==> config.mk <==
export PLATFORM = asap7
export DESIGN_NAME = cond_exec_stage
export DESIGN_NICKNAME = d
export VERILOG_FILES = /design/src/rtl/cond_exec_stage_pkg.sv /design/src/rtl/cond_check.sv /design/src/rtl/cond_exec_stage.sv
export SDC_FILE = /design/constraint.sdc
export NUM_CORES = 1
export LEC_CHECK = 0
export BUFFER_PORTS_ARGS = -buffer_cell BUFx2_ASAP7_75t_R
export CORE_MARGIN = 0.75
export CORE_UTILIZATION = 54
export CORNER = BC
export CTS_BUF_LIST = BUFx16f_ASAP7_75t_R
export CTS_CLUSTER_DIAMETER = 8
export DETAILED_ROUTE_END_ITERATION = 6
export PLACE_DENSITY = 0.95
export SYNTH_ARGS = -nofsm -noshare
export SYNTH_HDL_FRONTEND = slang
export SYNTH_SLANG_ARGS = --single-unit
==> constraint.sdc <==
# times in ps, capacitances in fF
create_clock -name clk -period 640 [get_ports clk]
set_clock_uncertainty 20 [all_clocks]
set_input_delay 96 -clock clk [delete_from_list [all_inputs] [get_ports clk]]
set_output_delay 96 -clock clk [all_outputs]
set_load 5 [all_outputs]
==> src/rtl/cond_exec_stage_pkg.sv <==
// Shared definitions for the execute-stage condition logic: condition codes,
// NZCV / FlagWrite bit indices and the registered D->E control word.
package cond_exec_stage_pkg;

    localparam int unsigned COND_W   = 4;
    localparam int unsigned FLAGS_W  = 4;
    localparam int unsigned ALUCTL_W = 4;
    localparam int unsigned FW_W     = 2;

    localparam logic [COND_W-1:0] COND_EQ = 4'b0000;
    localparam logic [COND_W-1:0] COND_NE = 4'b0001;
    localparam logic [COND_W-1:0] COND_CS = 4'b0010;
    localparam logic [COND_W-1:0] COND_CC = 4'b0011;
    localparam logic [COND_W-1:0] COND_MI = 4'b0100;
    localparam logic [COND_W-1:0] COND_PL = 4'b0101;
    localparam logic [COND_W-1:0] COND_VS = 4'b0110;
    localparam logic [COND_W-1:0] COND_VC = 4'b0111;
    localparam logic [COND_W-1:0] COND_HI = 4'b1000;
    localparam logic [COND_W-1:0] COND_LS = 4'b1001;
    localparam logic [COND_W-1:0] COND_GE = 4'b1010;
    localparam logic [COND_W-1:0] COND_LT = 4'b1011;
    localparam logic [COND_W-1:0] COND_GT = 4'b1100;
    localparam logic [COND_W-1:0] COND_LE = 4'b1101;
    localparam logic [COND_W-1:0] COND_AL = 4'b1110;

    localparam int unsigned FLAG_N = 3;
    localparam int unsigned FLAG_Z = 2;
    localparam int unsigned FLAG_C = 1;
    localparam int unsigned FLAG_V = 0;

    localparam int unsigned FW_NZ = 1;
    localparam int unsigned FW_CV = 0;

    typedef struct packed {
        logic [COND_W-1:0]   cond;
        logic                pc_src;
        logic                reg_write;
        logic                mem_to_reg;
        logic                mem_write;
        logic                branch;
        logic                alu_src;
        logic                no_write;
        logic [ALUCTL_W-1:0] alu_control;
        logic [FW_W-1:0]     flag_write;
    } ctrl_e_t;

endpackage

==> src/rtl/cond_check.sv <==
// Combinational condition evaluator: decides whether a 4-bit condition field
// passes against an NZCV flag set. Shared with the hazard unit.
module cond_check
    import cond_exec_stage_pkg::*;
(
    input  logic [COND_W-1:0]  cond,
    input  logic [FLAGS_W-1:0] flags,
    output logic               cond_ex
);

    logic n, z, c, v;

    assign n = flags[FLAG_N];
    assign z = flags[FLAG_Z];
    assign c = flags[FLAG_C];
    assign v = flags[FLAG_V];

    // Code 1111 falls into the default arm and is treated as always.
    always_comb begin
        cond_ex = 1'b1;
        case (cond)
            COND_EQ: cond_ex = z;
            COND_NE: cond_ex = ~z;
            COND_CS: cond_ex = c;
            COND_CC: cond_ex = ~c;
            COND_MI: cond_ex = n;
            COND_PL: cond_ex = ~n;
            COND_VS: cond_ex = v;
            COND_VC: cond_ex = ~v;
            COND_HI: cond_ex = c & ~z;
            COND_LS: cond_ex = ~c | z;
            COND_GE: cond_ex = (n == v);
            COND_LT: cond_ex = (n != v);
            COND_GT: cond_ex = ~z & (n == v);
            COND_LE: cond_ex = z | (n != v);
            COND_AL: cond_ex = 1'b1;
            default: cond_ex = 1'b1;
        endcase
    end

endmodule

==> src/rtl/cond_exec_stage.sv <==
// Execute-stage D->E control register, NZCV flag register and condition gating
// of write/branch/PC-source enables. CONDEX_STATS_EN adds a saturating squash counter.
module cond_exec_stage
    import cond_exec_stage_pkg::*;
#(
    parameter logic [FLAGS_W-1:0] FLAGS_RST = 4'b0000,
    parameter int unsigned        CNT_W     = 16
) (
    input  logic                clk,
    input  logic                reset,
    input  logic                StallE,
    input  logic                FlushE,
    input  logic [COND_W-1:0]   CondD,
    input  logic                PCSrcD,
    input  logic                RegWriteD,
    input  logic                MemtoRegD,
    input  logic                MemWriteD,
    input  logic                BranchD,
    input  logic                ALUSrcD,
    input  logic                NoWriteD,
    input  logic [ALUCTL_W-1:0] ALUControlD,
    input  logic [FW_W-1:0]     FlagWriteD,
    input  logic [FLAGS_W-1:0]  ALUFlags,
    output logic [ALUCTL_W-1:0] ALUControlE,
    output logic                ALUSrcE,
    output logic                MemtoRegE,
    output logic                RegWriteE,
    output logic                MemWriteE,
    output logic                PCSrcE,
    output logic                BranchTakenE,
    output logic                CondExE,
    output logic [FLAGS_W-1:0]  FlagsE,
    output logic [CNT_W-1:0]    SquashCnt
);

    ctrl_e_t              ctrl_d;
    ctrl_e_t              ctrl_q;
    logic [FLAGS_W-1:0]   flags_q;
    logic [FLAGS_W-1:0]   flags_next;
    logic                 cond_ex;
    logic                 flag_en;

    assign ctrl_d = '{
        cond:        CondD,
        pc_src:      PCSrcD,
        reg_write:   RegWriteD,
        mem_to_reg:  MemtoRegD,
        mem_write:   MemWriteD,
        branch:      BranchD,
        alu_src:     ALUSrcD,
        no_write:    NoWriteD,
        alu_control: ALUControlD,
        flag_write:  FlagWriteD
    };

    // Flush loads a bubble and overrides stall.
    always_ff @(posedge clk or negedge reset) begin
        if (!reset) begin
            ctrl_q <= '0;
        end else if (FlushE) begin
            ctrl_q <= '0;
        end else if (!StallE) begin
            ctrl_q <= ctrl_d;
        end
    end

    cond_check u_cond_check (
        .cond    (ctrl_q.cond),
        .flags   (flags_q),
        .cond_ex (cond_ex)
    );

    // The leaving instruction updates flags even when a flush arrives, unless stalled.
    assign flag_en = ~StallE & cond_ex;

    always_comb begin
        flags_next = flags_q;
        if (ctrl_q.flag_write[FW_NZ]) begin
            flags_next[FLAG_N] = ALUFlags[FLAG_N];
            flags_next[FLAG_Z] = ALUFlags[FLAG_Z];
        end
        if (ctrl_q.flag_write[FW_CV]) begin
            flags_next[FLAG_C] = ALUFlags[FLAG_C];
            flags_next[FLAG_V] = ALUFlags[FLAG_V];
        end
    end

    always_ff @(posedge clk or negedge reset) begin
        if (!reset) begin
            flags_q <= FLAGS_RST;
        end else if (flag_en) begin
            flags_q <= flags_next;
        end
    end

`ifdef CONDEX_STATS_EN
    logic [CNT_W-1:0] squash_q;
    logic             squash_en;

    assign squash_en = ~StallE & ~cond_ex &
                       (ctrl_q.reg_write | ctrl_q.mem_write | ctrl_q.pc_src |
                        ctrl_q.branch | (|ctrl_q.flag_write));

    always_ff @(posedge clk or negedge reset) begin
        if (!reset) begin
            squash_q <= '0;
        end else if (squash_en && (squash_q != {CNT_W{1'b1}})) begin
            squash_q <= squash_q + CNT_W'(1);
        end
    end

    assign SquashCnt = squash_q;
`else
    assign SquashCnt = '0;
`endif

    assign ALUControlE  = ctrl_q.alu_control;
    assign ALUSrcE      = ctrl_q.alu_src;
    assign MemtoRegE    = ctrl_q.mem_to_reg;
    assign RegWriteE    = ctrl_q.reg_write & cond_ex & ~ctrl_q.no_write;
    assign MemWriteE    = ctrl_q.mem_write & cond_ex;
    assign PCSrcE       = ctrl_q.pc_src & cond_ex;
    assign BranchTakenE = ctrl_q.branch & cond_ex;
    assign CondExE      = cond_ex;
    assign FlagsE       = flags_q;

endmodule
==> results of run 1 <==
layout by cell type, fill, tap and decap left out, drive strengths merged:
cell type | netlist | final
XNOR2 | 4 | 4
AOI21 | 1 | 1
AO221 | 1 | 1
INV | 21 | 22
TIELO | 1 | 16
NOR2 | 8 | 8
NOR3 | 1 | 1
AOI22 | 1 | 1
OR2 | 5 | 5
BUF | 24 | 42
AO21 | 22 | 22
NAND2 | 1 | 1
OA211 | 2 | 2
AND4 | 1 | 1
AND5 | 4 | 4
OR3 | 4 | 4
AND3 | 1 | 1
TIEHI | 1 | 21
OAI21 | 2 | 2
AND2 | 31 | 31
DFFASRHQN | 21 | 21
power by group:
part	switching, W	leakage, nW	total [W]	internal [W]
sequential	0.00000649	2.26	0.0000516	0.0000452
combinational	0.0000467	8.97	0.0000848	0.0000380
clock	0.0000179	0.995	0.0000611	0.0000431
total	0.0000711	12.2	0.000197	0.000126
routing by layer:
| metal | up-vias | GRT usage (%) |
|---|---|---|
| M7 | - | 0 |
| M6 | 0 | 0 |
| M5 | 0 | 3.59 |
| M4 | 34 | 1.92 |
| M3 | 108 | 15.5 |
| M2 | 678 | 17.6 |
| M1 | 546 | - |
cell type report:
class | instances | area, um2 | share of cell area [%]
sequential | 21 | 7.96 | 32.7
clock inverter | 1 | 0.0437 | 0.180
tie | 37 | 1.62 | 6.64
multi-input combinational | 89 | 8.66 | 35.5
clock buffer | 3 | 0.962 | 3.95
timing repair buffer | 39 | 2.84 | 11.7
tap | 44 | 1.28 | 5.27
inverter | 21 | 0.991 | 4.07
flip-flops by register name (all words and copies together), names as in the netlist:
| register | count |
|---|---|
| ALUControlE | 4 |
| ALUSrcE | 1 |
| FlagsE | 4 |
| MemtoRegE | 1 |
| ctrl_q | 11 |
path summary, 6_finish.rpt:
kind	depth (start not counted)	slack (ps)	startpoint	to
worst max register to register	6	427	FlagsE[0]	FlagsE[1]
worst max-delay path	8	289	ctrl_q[15]	RegWriteE
min in group asynchronous	1	55	reset	ctrl_q[8]
worst min-delay path	2	30	ctrl_q[6]	ctrl_q[6]
worst min register to register	2	30	ctrl_q[6]	ctrl_q[6]
max in group asynchronous	1	529	reset	ctrl_q[14]
tightest hold or removal path: cells and delay by family, from the launching register on:
kind | cells | cell delay [ps]
flops | 1 | 42
simple gates | 1 | 13
compound gates | 1 | 7
cell families after synthesis:
family,count (synthesis),synth area share (%)
other,2,0.450
xor gates and xnor gates,4,3.37
DFF,21,40.9
and+or+nand+nor,56,26.8
AOI/OAI and AO/OA,29,14.4
buffers and inverters,45,14.1
stage by stage:
step / area (um2) / hold WS, ps / setup WS [ps] / utilization (%) / total power [W]
after floorplan: 21.0 / 28.2 / 335 / - / 0.000123
after global placement: 23.4 / 29.6 / 324 / 65.6 / 0.000136
after detailed placement: 23.4 / 29.9 / 319 / 65.6 / 0.000137
after CTS: 24.4 / 30.1 / 289 / 68.4 / 0.000198
after global routing: 24.4 / 31.7 / 282 / 68.4 / 0.000204
final: 24.4 / 30.2 / 289 / 68.4 / 0.000197
==> out/results.ini, run 1 <==
[clock_network]
postCtsSetupRepairBufs = 0
clockBufferDepth = 2
path_clk_slew_ps = 8
cts_num_sinks = 21
ctsResizeCount = 0
cts_made_buffers = 3
hold_buffers = 0
htreeDepth = 1
root_buffer = BUFx16f
clock_latency_ps = 28
tritoncts = built

[routing]
dr.first_iter.drc_count = 18
routed-wl-m4_um = 34
finalWirelength_um = 338
vias_per_cell = 5.36
dr_total_vias = 1366
drc = 0
drt-wirelength-per-cell_um = 1.33
wl_m3_um = 161
highest_layer = M5
wl_m2_um = 121
ant_nets = 0
drt-pass1-iter-count = 2

[setup_path]
critical_path_buf_inv_count = 3
endpoint_kind = primary output
arrival_ps = 235
crit_chain = INVx2, AO21x1, XNOR2x2, AO221x1, OR2x6, INVx5, AND3x2, BUFx2
crit_path_start_kind = flop
cpMaxStageDelayCell = DFFASRHQNx1
criticalPathCategory = flop to primary output
critPathMaxStageDelay_ps = 49
cp_top_family = flip-flops
crit_required_ps = 524
cp_max_fo = 6

[timing]
fin_crit_sh_pct = 54.8
slew_headroom_pct = 58.6
min_period_ps = 351
rsz0062_at_grt = false
setup_viol = 0
worst_slew_pin_slew_ps = 132
drv_slew = 0
finalSetupTns_ps = 0
max_freq_mhz = 2850
hold_viol = 0

[power]
p_per_area_mw_per_mm2 = 8110
power_leakage_nw = 12.2
ir_worst_vdd_mv = 2.26

[yosys]
syn_area_um2 = 19.5
ys_types = 25
yosysTopAreaCellShare_pct = 40.9
yosysWarningCount = 1
async_reset_ff_share_pct = 100
syn_inst = 157
yosys_register_bits = 21
synth_ff_type = DFFASRHQNx1
yosysTopAreaCell = DFFASRHQNx1
synth.most_common_cell = AND2x2
synth_commonest_cells = AND2x2, BUFx2, AO21x1, DFFASRHQNx1, INVx1
seq_area_frac_synth_pct = 40.9
synth.area.top_cells = DFFASRHQNx1, AND2x2, AO21x1, BUFx2, INVx1
postSynthAreaPerCell_um2 = 0.124

[grt]
grt.overflow.total = 0
grt_max_degree = 24
first_global_vias = 1376
grt_pass1_wl_um = 579
track_usage_pct = 7.90

[run]
max-cap-violations = 0

[min_path]
hold_class = flop to flop

[placed_design]
port_buffers = 39
gp_congestion = 0.490
dp_hpwl_um = 272
dp_cells = 251

[die]
io_pins = 56
die_h_um = 7.50
rows = 22
start_util_pct = 54.6
die_width_um = 7.50
core_area_um2 = 35.6
die_area_um2 = 56.3

[layout]
nNetsFinal = 237
n_antenna_cell = 0
fin_cells = 255
syn_to_final_growth_pct = 25.3
n_fill_cell = 185
drive_gt1_share_pct = 40.8

[run_status]
status = complete, no violations

No activity file was read; power rests on OpenSTA's default activity.
==> run 2, diff against run 1 <==
Settings changed: CORE_UTILIZATION 54 to 45, PLACE_DENSITY 0.95 to 0.87.
Clock period 640 ps to 290 ps, I/O delays scaled along.
==> run 2 against run 1 <==
Register-to-register slack worse by 360 ps. Via count up 6.1%. Non-clock buffer count rose by 8. Clock power is 130% higher. Final cell count rose by 4.7%. Largest cell class unchanged.
==> out/results.ini, run 2 (synthesis gave the netlist of run 1 again) <==
[setup_path]
crit_path_start_kind = flop
cp_max_fo = 4  ; -2
crit_chain = AND2x2, AO21x1, XNOR2x2, AO221x1, OR2x6, INVx5, AND3x4, BUFx6f
endpoint_kind = primary output
cpMaxStageDelayCell = DFFASRHQNx1
r2r_end = FlagsE[3]
critPathMaxStageDelay_ps = 49  ; about the same
arrival_ps = 226  ; -9 ps
r2r_slack_ps = 67  ; -361 ps
criticalPathCategory = flop to primary output
rr_worst_depth = 8  ; +2
r2r_start = ctrl_q[15]
crit_required_ps = 227  ; -297 ps

[power]
power.total_w = 0.000467  ; +140%
p_int_w = 0.000299  ; +140%
switchingPower_w = 0.000168  ; +140%
switching_share_pct = 36.0  ; about the same
pwr-share-seq_pct = 24.2  ; -2.0 points
ir_worst_vdd_mv = 4.79  ; +110%
comb_power_share_pct = 46.2  ; +3.3 points
power_leakage_nw = 13.0  ; +6.5%
pwr-share-clk_pct = 29.6  ; -1.3 points
p_per_area_mw_per_mm2 = 18400  ; +130%

[die]
die_area_um2 = 65.2  ; +16%
io_pins = 56  ; unchanged
die_h_um = 8.07  ; +7.6%
core_area_um2 = 42.3  ; +19%
rows = 24  ; +9.1%
start_util_pct = 45.9  ; -8.7 points
die_width_um = 8.07  ; +7.6%

[layout]
regMostFlops = ctrl_q
largest_reg_flops = 11  ; unchanged
stdcell_area_um2 = 25.4  ; +4.1%
n_antenna_cell = 0  ; unchanged
multi_input_area_um2 = 8.76  ; +1.2%
final_core_util_pct = 59.9  ; -8.5 points
syn_to_final_growth_pct = 30.4
nNetsFinal = 245  ; +3.4%
seq_area_um2 = 7.96  ; unchanged
n_fill_cell = 223  ; +21%
layout_commonest_cell = BUFx2
drive_gt1_share_pct = 43.4  ; +2.6 points
final_cell_mix = BUFx2, AND2x2, AO21x1, DFFASRHQNx1, TIEHIx1

[routing]
dr_total_vias = 1450  ; +6.1%
finalWirelength_um = 376  ; +11%
drt-wirelength-per-cell_um = 1.41  ; +6.2%
ant_nets = 0  ; unchanged
wl_m2_um = 132  ; +9.1%
drt-pass1-iter-count = 3  ; +1
vias_per_cell = 5.43  ; +1.4%
drc = 0  ; unchanged
wl_m3_um = 184  ; +14%
routed-wl-m4_um = 35  ; +2.9%
dr.first_iter.drc_count = 31  ; +13

[timing]
fin_ws_ps = 0.194  ; -289 ps
min_period_ps = 290
hold_viol = 0  ; unchanged
max_freq_mhz = 3450
fin_hold_ws_ps = 2.67  ; -27.5 ps
drv_slew = 0  ; unchanged
rsz0062_at_grt = true
slew_headroom_pct = 75.7  ; +17 points
setup_viol = 0  ; unchanged
fin_crit_sh_pct = 99.9
worst_slew_pin_slew_ps = 77.8  ; -54.7 ps

[grt]
grt_max_degree = 24  ; unchanged
grt.overflow.total = 0  ; unchanged
track_usage_pct = 7.51  ; -0.39 points
grt_pass1_wl_um = 632  ; +9.2%
first_global_vias = 1502  ; +9.2%

[placed_design]
place_ws_ps = 22.8  ; -297 ps
postPlaceCellArea_um2 = 23.6  ; +0.87%
dp_hpwl_um = 282  ; +3.6%
port_buffers = 39  ; unchanged
gp_congestion = 0.488  ; -0.49%

[clock_network]
htreeDepth = 1  ; unchanged
tritoncts = built
hold_buffers = 0  ; unchanged
cts_made_buffers = 3  ; unchanged
root_buffer = BUFx16f
cts_num_sinks = 21  ; unchanged
clock_latency_ps = 29  ; about the same
path_clk_slew_ps = 8  ; about the same
clockBufferDepth = 2  ; unchanged

[run]
max-cap-violations = 0  ; unchanged

[min_path]
hold_class = primary input to asynchronous set/reset pin

[run_status]
status = complete, no violations

## run 2: changes by cell type in the layout (fill, tap and decap cells not counted), sizes merged
cell / change
BUF: +8
## run 2: worst max-delay path, delay by kind of cell (launching register included)
kind                   cells  cell delay [ps]
AND/OR/NAND/NOR            3               62
flip-flops                 1               49
AO/OA/AOI/OAI              2               39
XOR/XNOR                   1               26
buffers and inverters      2               19
## run 2: worst max path at each step
| stage | depth (start not counted) | slack [ps] | start | to |
|---|---|---|---|---|
| CTS | 8 | 0.2 | ctrl_q[15] | RegWriteE |
| finish | 8 | 0.2 | ctrl_q[15] | RegWriteE |
| global placement | 8 | 25 | ctrl_q[15] | RegWriteE |
| floorplan | 7 | 37 | ctrl_q[15] | RegWriteE |
| global route | 8 | -4 | ctrl_q[15] | RegWriteE |
| detailed placement | 8 | 23 | ctrl_q[15] | RegWriteE |
## run 2: layer usage
metal / track usage (%) / part of all wire, % / vias to the layer above
M7: 0 / 0 / -
M1: - / - / 562
M5: 3.59 / 6.4 / 0
M6: 0 / 0 / 0
M4: 2.46 / 9.3 / 39
M3: 16.2 / 49 / 107
M2: 14.2 / 35 / 742
## run 2: area by class of cell
class	instances	area share, %
multi-input cells	89	34.5
inverters	21	3.91
flip-flops and latches	21	31.4
tie cells	37	6.38
clock inverters	1	0.230
well taps	48	5.52
repair buffers	47	14.3
clock buffers	3	3.79
## run 2: power groups by stage
| stage | sequential, W | combinational [W] | clock (W) |
|---|---|---|---|
| 2_1_floorplan | 0.000114 | 0.000157 | 0 |
| 3_3_place_gp | 0.000115 | 0.000186 | 0 |
| 3_5_place_dp | 0.000116 | 0.000188 | 0 |
| 4_1_cts | 0.000113 | 0.000210 | 0.000139 |
| 5_1_grt | 0.000114 | 0.000224 | 0.000141 |
| 6_report | 0.000113 | 0.000216 | 0.000138 |
## run 2: per-stage QoR
step / TNS (ps) / cells
global placement: 0 / 256
detailed placement: 0 / 256
floorplan: 0 / 192
CTS: 0 / 266
finish: 0 / 267
global route: -4.43 / 267
## run 2: timing repair
| item | CTS | global route |
|---|---|---|
| endpoints found under the setup margin | 1 | 1 |
| pin swaps | 7 | 4 |
| gates resized for setup | 3 | 1 |
| setup buffers | 6 | 1 |
